## config.mk

```make
export PLATFORM = ihp-sg13g2
export DESIGN_NAME = sonic_blocksync_ctrl
export DESIGN_NICKNAME = d
export VERILOG_FILES = /design/src/rtl/sonic_blocksync_ctrl.sv
export SDC_FILE = /design/constraint.sdc
export NUM_CORES = 1
export LEC_CHECK = 0
export ABC_AREA = 1
export BUFFER_PORTS_ARGS = -buffer_cell sg13g2_buf_2
export CORE_ASPECT_RATIO = 1.1
export CORE_UTILIZATION = 60
export DETAILED_ROUTE_END_ITERATION = 8
export PLACE_DENSITY = 0.83
export SYNTH_ARGS = -nofsm -noshare
export SYNTH_HDL_FRONTEND = slang
export SYNTH_SLANG_ARGS = --single-unit
export TNS_END_PERCENT = 5
```

## constraint.sdc

```tcl
create_clock -name clk -period 3.6 [get_ports clk]
set_clock_uncertainty 0.1 [all_clocks]
set_input_delay 0.36 -clock clk [delete_from_list [all_inputs] [get_ports clk]]
set_output_delay 0.36 -clock clk [all_outputs]
set_load 0.02 [all_outputs]
```

## src/rtl/sonic_blocksync_ctrl.sv

```systemverilog
// rtl/sonic_blocksync_ctrl.sv - 64b/66b block alignment FSM with slip handshake and BER monitor
//
// Ports:
//   clk        : single clock, all state updates on the rising edge
//   reset      : asynchronous, active-high reset
//   valid      : one aligned 66-bit block presented by the barrel shifter this cycle
//   sh_valid   : sync header of the presented block is 01 or 10 (qualified by valid)
//   slip_ack   : one-cycle pulse from the barrel shifter, offset advanced by one bit
//   slip_req   : request a one-bit slip, held high until slip_ack
//   block_lock : block alignment achieved
//   hi_ber     : high bit-error-rate condition while locked
//   slip_count : slips since last lock or reset, sweeps 0..65 then wraps to 0

module sonic_blocksync_ctrl #(
  parameter int LOCK_CNT    = 64,
  parameter int INVALID_MAX = 16,
  parameter int SETTLE_CNT  = 2,
  parameter int BER_WINDOW  = 31250,
  parameter int BER_THRESH  = 16
) (
  input  logic       clk,
  input  logic       reset,
  input  logic       valid,
  input  logic       sh_valid,
  input  logic       slip_ack,
  output logic       slip_req,
  output logic       block_lock,
  output logic       hi_ber,
  output logic [6:0] slip_count
);

  localparam int WW  = $clog2(BER_WINDOW + 1);
  localparam int BCW = $clog2(BER_THRESH + 1);

  localparam logic [6:0]     LOCK_V    = 7'(LOCK_CNT);
  localparam logic [6:0]     SETTLE_V  = 7'(SETTLE_CNT);
  localparam logic [6:0]     SLIP_LAST = 7'd65;
  localparam logic [4:0]     INV_V     = 5'(INVALID_MAX);
  localparam logic [WW-1:0]  WIN_V     = WW'(BER_WINDOW);
  localparam logic [BCW-1:0] THR_V     = BCW'(BER_THRESH);

  typedef enum logic [1:0] {HUNT, SLIP, SETTLE, LOCKED} state_t;

  state_t         state, state_nx;
  logic [6:0]     sh_cnt, sh_cnt_nx;
  logic [4:0]     inv_cnt, inv_cnt_nx;
  logic [6:0]     slip_count_nx;
  logic [WW-1:0]  ber_win, ber_win_nx;
  logic [BCW-1:0] ber_cnt, ber_cnt_nx;
  logic           hi_ber_nx;

  logic [6:0]     sh_inc;
  logic [4:0]     inv_inc;
  logic [WW-1:0]  ber_win_inc;
  logic [BCW-1:0] ber_cnt_inc;

  assign sh_inc      = sh_cnt + 7'd1;
  assign inv_inc     = inv_cnt + {4'd0, ~sh_valid};
  assign ber_win_inc = ber_win + WW'(1);
  // BER error count saturates at the threshold
  assign ber_cnt_inc = (sh_valid || ber_cnt == THR_V) ? ber_cnt : ber_cnt + BCW'(1);

  // Outputs decode directly from the registered state
  assign slip_req   = (state == SLIP);
  assign block_lock = (state == LOCKED);

  always_ff @(posedge clk or posedge reset) begin
    if (reset) begin
      state      <= HUNT;
      sh_cnt     <= '0;
      inv_cnt    <= '0;
      slip_count <= '0;
      ber_win    <= '0;
      ber_cnt    <= '0;
      hi_ber     <= 1'b0;
    end else begin
      state      <= state_nx;
      sh_cnt     <= sh_cnt_nx;
      inv_cnt    <= inv_cnt_nx;
      slip_count <= slip_count_nx;
      ber_win    <= ber_win_nx;
      ber_cnt    <= ber_cnt_nx;
      hi_ber     <= hi_ber_nx;
    end
  end

  always_comb begin
    state_nx      = state;
    sh_cnt_nx     = sh_cnt;
    inv_cnt_nx    = inv_cnt;
    slip_count_nx = slip_count;
    ber_win_nx    = ber_win;
    ber_cnt_nx    = ber_cnt;
    hi_ber_nx     = hi_ber;

    case (state)
      HUNT: begin
        if (valid) begin
          if (!sh_valid) begin
            state_nx   = SLIP;
            sh_cnt_nx  = '0;
            inv_cnt_nx = '0;
          end else if (sh_inc == LOCK_V) begin
            state_nx      = LOCKED;
            sh_cnt_nx     = '0;
            inv_cnt_nx    = '0;
            slip_count_nx = '0;
          end else begin
            sh_cnt_nx = sh_inc;
          end
        end
      end

      // Blocks seen while waiting for the shifter are misaligned; ignore them
      SLIP: begin
        if (slip_ack) begin
          state_nx      = SETTLE;
          slip_count_nx = (slip_count == SLIP_LAST) ? 7'd0 : slip_count + 7'd1;
        end
      end

      // sh_cnt doubles as the discard counter while the shifter pipeline refills
      SETTLE: begin
        if (valid) begin
          if (sh_inc >= SETTLE_V) begin
            state_nx  = HUNT;
            sh_cnt_nx = '0;
          end else begin
            sh_cnt_nx = sh_inc;
          end
        end
      end

      LOCKED: begin
        if (valid) begin
          if (inv_inc == INV_V) begin
            // Lock loss takes priority over any window end on this block
            state_nx   = SLIP;
            sh_cnt_nx  = '0;
            inv_cnt_nx = '0;
            ber_win_nx = '0;
            ber_cnt_nx = '0;
            hi_ber_nx  = 1'b0;
          end else begin
            if (sh_inc == LOCK_V) begin
              sh_cnt_nx  = '0;
              inv_cnt_nx = '0;
            end else begin
              sh_cnt_nx  = sh_inc;
              inv_cnt_nx = inv_inc;
            end
            if (ber_win_inc == WIN_V) begin
              hi_ber_nx  = (ber_cnt_inc == THR_V);
              ber_win_nx = '0;
              ber_cnt_nx = '0;
            end else begin
              ber_win_nx = ber_win_inc;
              ber_cnt_nx = ber_cnt_inc;
              if (ber_cnt_inc == THR_V) hi_ber_nx = 1'b1;
            end
          end
        end
      end

      default: state_nx = HUNT;
    endcase
  end

endmodule

```

==> results of run 1 <==
## cell usage in the layout (no fill, tap or decap), drive strengths merged, types with 6 or more instances in the layout
cell    instances
nand4           6
a21oi          13
nor2           33
nor3           14
dfrbpq         42
xnor2          16
nand2          53
inv            60
o21ai          28
nand3          24
buf            31
## worst max path at each step
| stage | slack (ns) | cells after the start | to | startpoint |
|---|---|---|---|---|
| 3_5_place_dp | 1.67 | 13 | sh_cnt[2] | sh_valid |
| 3_3_place_gp | 1.78 | 13 | sh_cnt[2] | sh_valid |
| 2_1_floorplan | 2.00 | 11 | sh_cnt[0] | sh_valid |
| 4_1_cts | 1.84 | 14 | ber_win[13] | ber_win[1] |
| 6_report | 1.84 | 13 | ber_win[13] | ber_win[1] |
| 5_1_grt | 1.62 | 13 | ber_win[13] | ber_win[1] |
## state kept, by name, indices dropped and copies added, names as in the netlist
| name | flops |
|---|---|
| ber_win | 15 |
| sh_cnt | 7 |
| slip_count | 7 |
| ber_cnt | 5 |
| inv_cnt | 5 |
| state | 2 |
| hi_ber | 1 |
## metrics by stage
step / power [uW] / cells
2_1_floorplan: 1078 / 305
3_3_place_gp: 1167 / 326
3_5_place_dp: 1176 / 326
4_1_cts: 1382 / 341
5_1_grt: 1451 / 341
6_report: 1375 / 341
## layout make-up
class	count	share of cell area, %
clock buffers	9	2.796
multi-input cells	208	42.02
repair buffers	22	3.961
flip-flops and latches	42	44.04
inverters	54	6.485
clock inverters	6	0.6990
## logic make-up (layout without fill, tap and decap cells)
kind of cell	count (synthesis)	count (layout)
flops	42	42
compound gates	46	46
buf+inv	55	91
mux	1	1
simple gates	144	144
xor+xnor	17	17
## power breakdown
| group | total, uW | switching, uW | internal, uW |
|---|---|---|---|
| clock | 207 | 110 | 96.9 |
| combinational | 325 | 204 | 121 |
| sequential | 844 | 63.6 | 781 |
## worst max-delay path, cell delays in order (launching register included)
cell and delay, ns:
dfrbpq_1 0.25, nand2_2 0.08, inv_2 0.04, nand4_1 0.25, nor3_2 0.13, nand2_1 0.10
xnor2_1 0.15, nand2_2 0.08, nor2_2 0.06, nand3_1 0.18, nand2_2 0.07, nand2_2 0.08
inv_4 0.06, nor2_2 0.03
## cells in the mapped netlist (all sizes together)
cell type | number | area [um^2]
xnor2 | 16 | 232.2
nor2 | 33 | 279.4
mux2 | 1 | 18.14
nand4 | 6 | 65.32
nor4 | 4 | 43.55
nand2b | 4 | 36.29
nand2 | 53 | 417.3
nor2b | 5 | 45.36
o21ai | 28 | 254.0
buf | 1 | 7.258
inv | 54 | 303.0
nor3 | 14 | 141.5
a22oi | 2 | 21.70
and3 | 1 | 12.70
a21oi | 13 | 123.4
a221oi | 1 | 14.52
dfrbpq | 42 | 2058
nand3 | 24 | 217.7
xor2 | 1 | 14.52
a21o | 2 | 25.40
## layer usage
metal	wire length [um]	GRT usage, %	vias up
Metal1	-	-	1094
Metal2	3732	17.89	872
Metal3	2832	10.09	34
Metal4	118	0	0
Metal5	0	0	-
==> flow_summary.json, run 1 <==
{
  "status": "finished, final reports clean",
  "grt_antenna_before_repair": 0,
  "vias_per_cell": 5.865,
  "ant_nets": 0,
  "initial_core_util_pct": 61.78,
  "postPlaceCellArea_um2": 4509,
  "row_count": 23,
  "setup-tns-final_ns": 0,
  "endpoint_kind": "flip-flop",
  "clk_latency_ns": 0.23,
  "rsz0062_at_grt": "no",
  "hold_end": "sh_cnt[6]",
  "cts_tree": "built",
  "crit_required_ns": 3.61,
  "grt_max_degree": 9,
  "postLayoutCoreUtil_pct": 66.64,
  "setup_viol": 0,
  "clockBufferDepth": 2,
  "final_max_slew_viol_count": 0,
  "num_vias": 2000,
  "criticalPathCategory": "flip-flop to flip-flop",
  "antennaDiodeCount": 0,
  "arrival_ns": 1.78,
  "drtIter0Drc": 91,
  "slew_headroom_pct": 89.87,
  "yosys.area_share.simple_pct": 29.07,
  "holdPathStages": 2,
  "syn_area_um2": 4331,
  "min_period_ns": 1.765,
  "place_hpwl_um": 5257,
  "gp_congestion": 0.4998,
  "gr-total-overflow": 0,
  "hold_viol_final": 0,
  "setup_ws_ns": 1.835,
  "max_cap_viol_count": 0,
  "nets": 342,
  "powerDensity_nw_per_um2": 294.4,
  "syn-num-nets": 310,
  "worstRegToRegCells": 13,
  "ys_types": 26,
  "final_area_um2": 4672,
  "synth_mux_area_share_pct": 0.4189,
  "post_cts_resize_count": 0,
  "max_freq_mhz": 566.7,
  "min_from": "sh_cnt[6]",
  "io_buffers": 14,
  "dr.pass1.iters": 4,
  "cts.sink_count": 42,
  "synth_seq_area_share_pct": 47.51,
  "r2r_slack_ns": 1.84,
  "die_y_um": 124.1,
  "timing.rr.start": "ber_win[1]",
  "path_clk_slew_ns": 0.05,
  "ys.warnings.count": 1,
  "h-tree-depth": 3,
  "core_area_um2": 7011,
  "r2r_end": "ber_win[13]",
  "grt_util_all_layers_pct": 6.730,
  "ir_drop_v": 0.002340,
  "grt_pass1_vias": 1996,
  "whs_ns": 0.2051,
  "fillers": 351,
  "synthXorXnorAreaFrac_pct": 5.698,
  "synth_comb_area_leader": "simple AND/OR/NAND/NOR gates",
  "grt_pass1_wl_um": 11180,
  "tightest_slew_ns": 0.2539,
  "syn_area_per_cell_um2": 14.20,
  "postSynthCellCount": 305,
  "wl_um": 6683,
  "worstSetupStartpointType": "flip-flop",
  "numCtsBuffers": 9,
  "p_leak_uw": 0.1670,
  "multiInputGateArea_um2": 1963,
  "crit_fanout": 5,
  "final-seq-area_um2": 2058,
  "ios": 15,
  "drv_fanout": 0,
  "period_share_pct": 49.02,
  "fp.dieW_um": 116.0,
  "synth_compound_area_share_pct": 10.14,
  "cts_setup_buffers": 0,
  "taps": 0,
  "dpl_worst_slack_ns": 1.666,
  "cts-root-buf": "buf_4",
  "cts-hold-fix-buffers": 0,
  "layout-drive-gt1-share_pct": 14.37,
  "drc": 0,
  "synth_seq_cells": 42,
  "hp-class": "flip-flop to flip-flop",
  "wl_per_cell_um": 19.60,
  "dieArea_um2": 14400,
  "area_growth_pct": 7.876
}
No activity file was read; power rests on OpenSTA's default activity.
==> run 2: changes to the inputs <==
Settings changed: CORE_UTILIZATION 60 to 54, PLACE_DENSITY 0.83 to 0.79.
Clock period 3.6 ns to 1.5 ns, I/O delays scaled along.
==> flow_summary.json, run 2 (same netlist as run 1, synthesis figures left out) <==
{
  "numCtsBuffers": 9,
  "row_count": 24,
  "ant_nets": 0,
  "io_buffers": 14,
  "rsz0062_at_grt": "yes",
  "layout-drive-gt1-share_pct": 18.91,
  "cts.sink_count": 42,
  "postPlaceCellArea_um2": 4835,
  "nets": 387,
  "path_clk_slew_ns": 0.05,
  "max_cap_viol_count": 0,
  "hp-class": "input pin to async pin",
  "fp.dieW_um": 120.4,
  "initial_core_util_pct": 56.19,
  "criticalPathCategory": "flip-flop to flip-flop",
  "arrival_ns": 1.60,
  "ir_drop_v": 0.005887,
  "drc": 0,
  "violations": "negative setup slack",
  "grt_util_all_layers_pct": 6.780,
  "hold_viol_final": 0,
  "antennaDiodeCount": 0,
  "setup_ws_ns": -0.08017,
  "clk_latency_ns": 0.23,
  "wl_per_cell_um": 18.47,
  "whs_ns": 0.1865,
  "timing.rr.start": "ber_win[1]",
  "final-seq-area_um2": 2063,
  "drv_fanout": 0,
  "final_area_um2": 5098,
  "dr.pass1.iters": 4,
  "reg_top3": "ber_win (15), sh_cnt (7), slip_count (7)",
  "num_vias": 2105,
  "taps": 0,
  "period_share_pct": 105.3,
  "status": "finished, violations left",
  "power_uw": 3392,
  "vias_per_cell": 5.453,
  "grt_max_degree": 9,
  "max_freq_mhz": 632.8,
  "clockBufferDepth": 2,
  "tightest_slew_ns": 0.2397,
  "wl_um": 7128,
  "fillers": 385,
  "drtIter0Drc": 128,
  "ios": 15,
  "final_cell_mix": "inv_1, buf_1, dfrbpq_1, nand2_1, o21ai_1",
  "dieArea_um2": 15520,
  "core_area_um2": 7708,
  "largest-register": "ber_win",
  "final_common_cell": "inv_1",
  "largest_register_ffs": 15,
  "cts-root-buf": "buf_4",
  "worstSetupStartpointType": "flip-flop",
  "powerDensity_nw_per_um2": 665.3,
  "grt_pass1_vias": 2038,
  "crit_fanout": 4,
  "setup_viol": 13,
  "min_period_ns": 1.580,
  "startpoint": "ber_win[1]",
  "p_leak_uw": 0.1870,
  "crit_required_ns": 1.52,
  "gp_congestion": 0.4835,
  "grt_pass1_wl_um": 11610,
  "die_y_um": 128.9,
  "area_growth_pct": 17.72,
  "endpoint_kind": "flip-flop",
  "multiInputGateArea_um2": 2030,
  "grt_antenna_before_repair": 0,
  "gr-total-overflow": 0,
  "cts_tree": "built",
  "slew_headroom_pct": 90.44,
  "h-tree-depth": 3,
  "place_hpwl_um": 5602,
  "final_max_slew_viol_count": 0
}
-- run 2: cell types whose count changed in the layout (fill, tap and decap cells not counted), moves of 2 or more --
cell      change
nor2_2        +4
nor3_2        +2
buf_1        +39
nand2_2       +6
inv_2         +2
nor2_1        -4
buf_2         +4
dfrbpq_1      -3
nand2_1       -6
dfrbpq_2      +3
nor3_1        -2
inv_1         -2
-- run 2: repair_timing --
item | in CTS | in global routing
endpoints found under the setup margin | 27 | 36
gates resized for setup | 7 | 12
pin swaps | 3 | 3
hold endpoints to repair | 1 | 0
setup buffers | 1 | 0
hold buffers | 1 | 0
-- run 2: area by class of cell --
class	instances	share of cell area, %
repair buffers	67	10.50
clock buffers	9	2.562
inverters	54	6.014
clock inverters	6	0.6406
multi-input cells	208	39.82
flip-flops and latches	42	40.46
-- run 2: final timing paths --
| kind | end | slack (ns) | cells after the start |
|---|---|---|---|
| hold / removal | sh_cnt[4] | 0.19 | 2 |
| hold reg to reg | sh_cnt[6] | 0.20 | 2 |
| min in group clk | ber_cnt[3] | 0.20 | 5 |
| setup / recovery | hi_ber | -0.08 | 14 |
| max in group asynchronous | ber_win[8] | 0.75 | 4 |
| setup reg to reg | hi_ber | -0.08 | 14 |
-- run 2: layer usage --
metal | wire length [um] | vias up | share of wire (%) | GRT usage (%)
Metal4 | 105 | 0 | 1.5 | 0
Metal5 | 0 | - | 0 | 0
Metal2 | 4219 | 901 | 59 | 18.55
Metal3 | 2803 | 26 | 39 | 9.678
Metal1 | - | 1178 | - | -
-- run 2: report_power, final --
group | switching (uW) | internal (uW) | total (uW)
sequential | 119 | 1880 | 2000
clock | 259 | 232 | 492
combinational | 553 | 352 | 905
total | 931 | 2460 | 3390
-- run 2: worst max-delay path, cell delays in order (launching register included) --
cell,delay (ns)
dfrbpq_1,0.20
nand2_2,0.08
inv_2,0.04
nand4_1,0.11
buf_4,0.11
nor3_2,0.10
nand4_1,0.15
nand2_1,0.08
nand2_2,0.06
nor2_2,0.05
nand3_1,0.16
nand2_2,0.06
nand2_2,0.08
nand2_2,0.05
nand2_2,0.04
-- run 2: stage by stage --
| stage | instances | util [%] | TNS, ns | setup slack (ns) |
|---|---|---|---|---|
| 4_1_cts | 386 | 65.49 | -0.5815 | -0.06545 |
| 3_5_place_dp | 369 | 62.74 | -1.913 | -0.09384 |
| 5_1_grt | 386 | 66.15 | -2.955 | -0.2140 |
| 2_1_floorplan | 305 | - | -0.2052 | -0.04167 |
| 3_3_place_gp | 369 | 62.74 | -0.1872 | -0.02605 |
| 6_report | 386 | 66.15 | -0.8037 | -0.08017 |
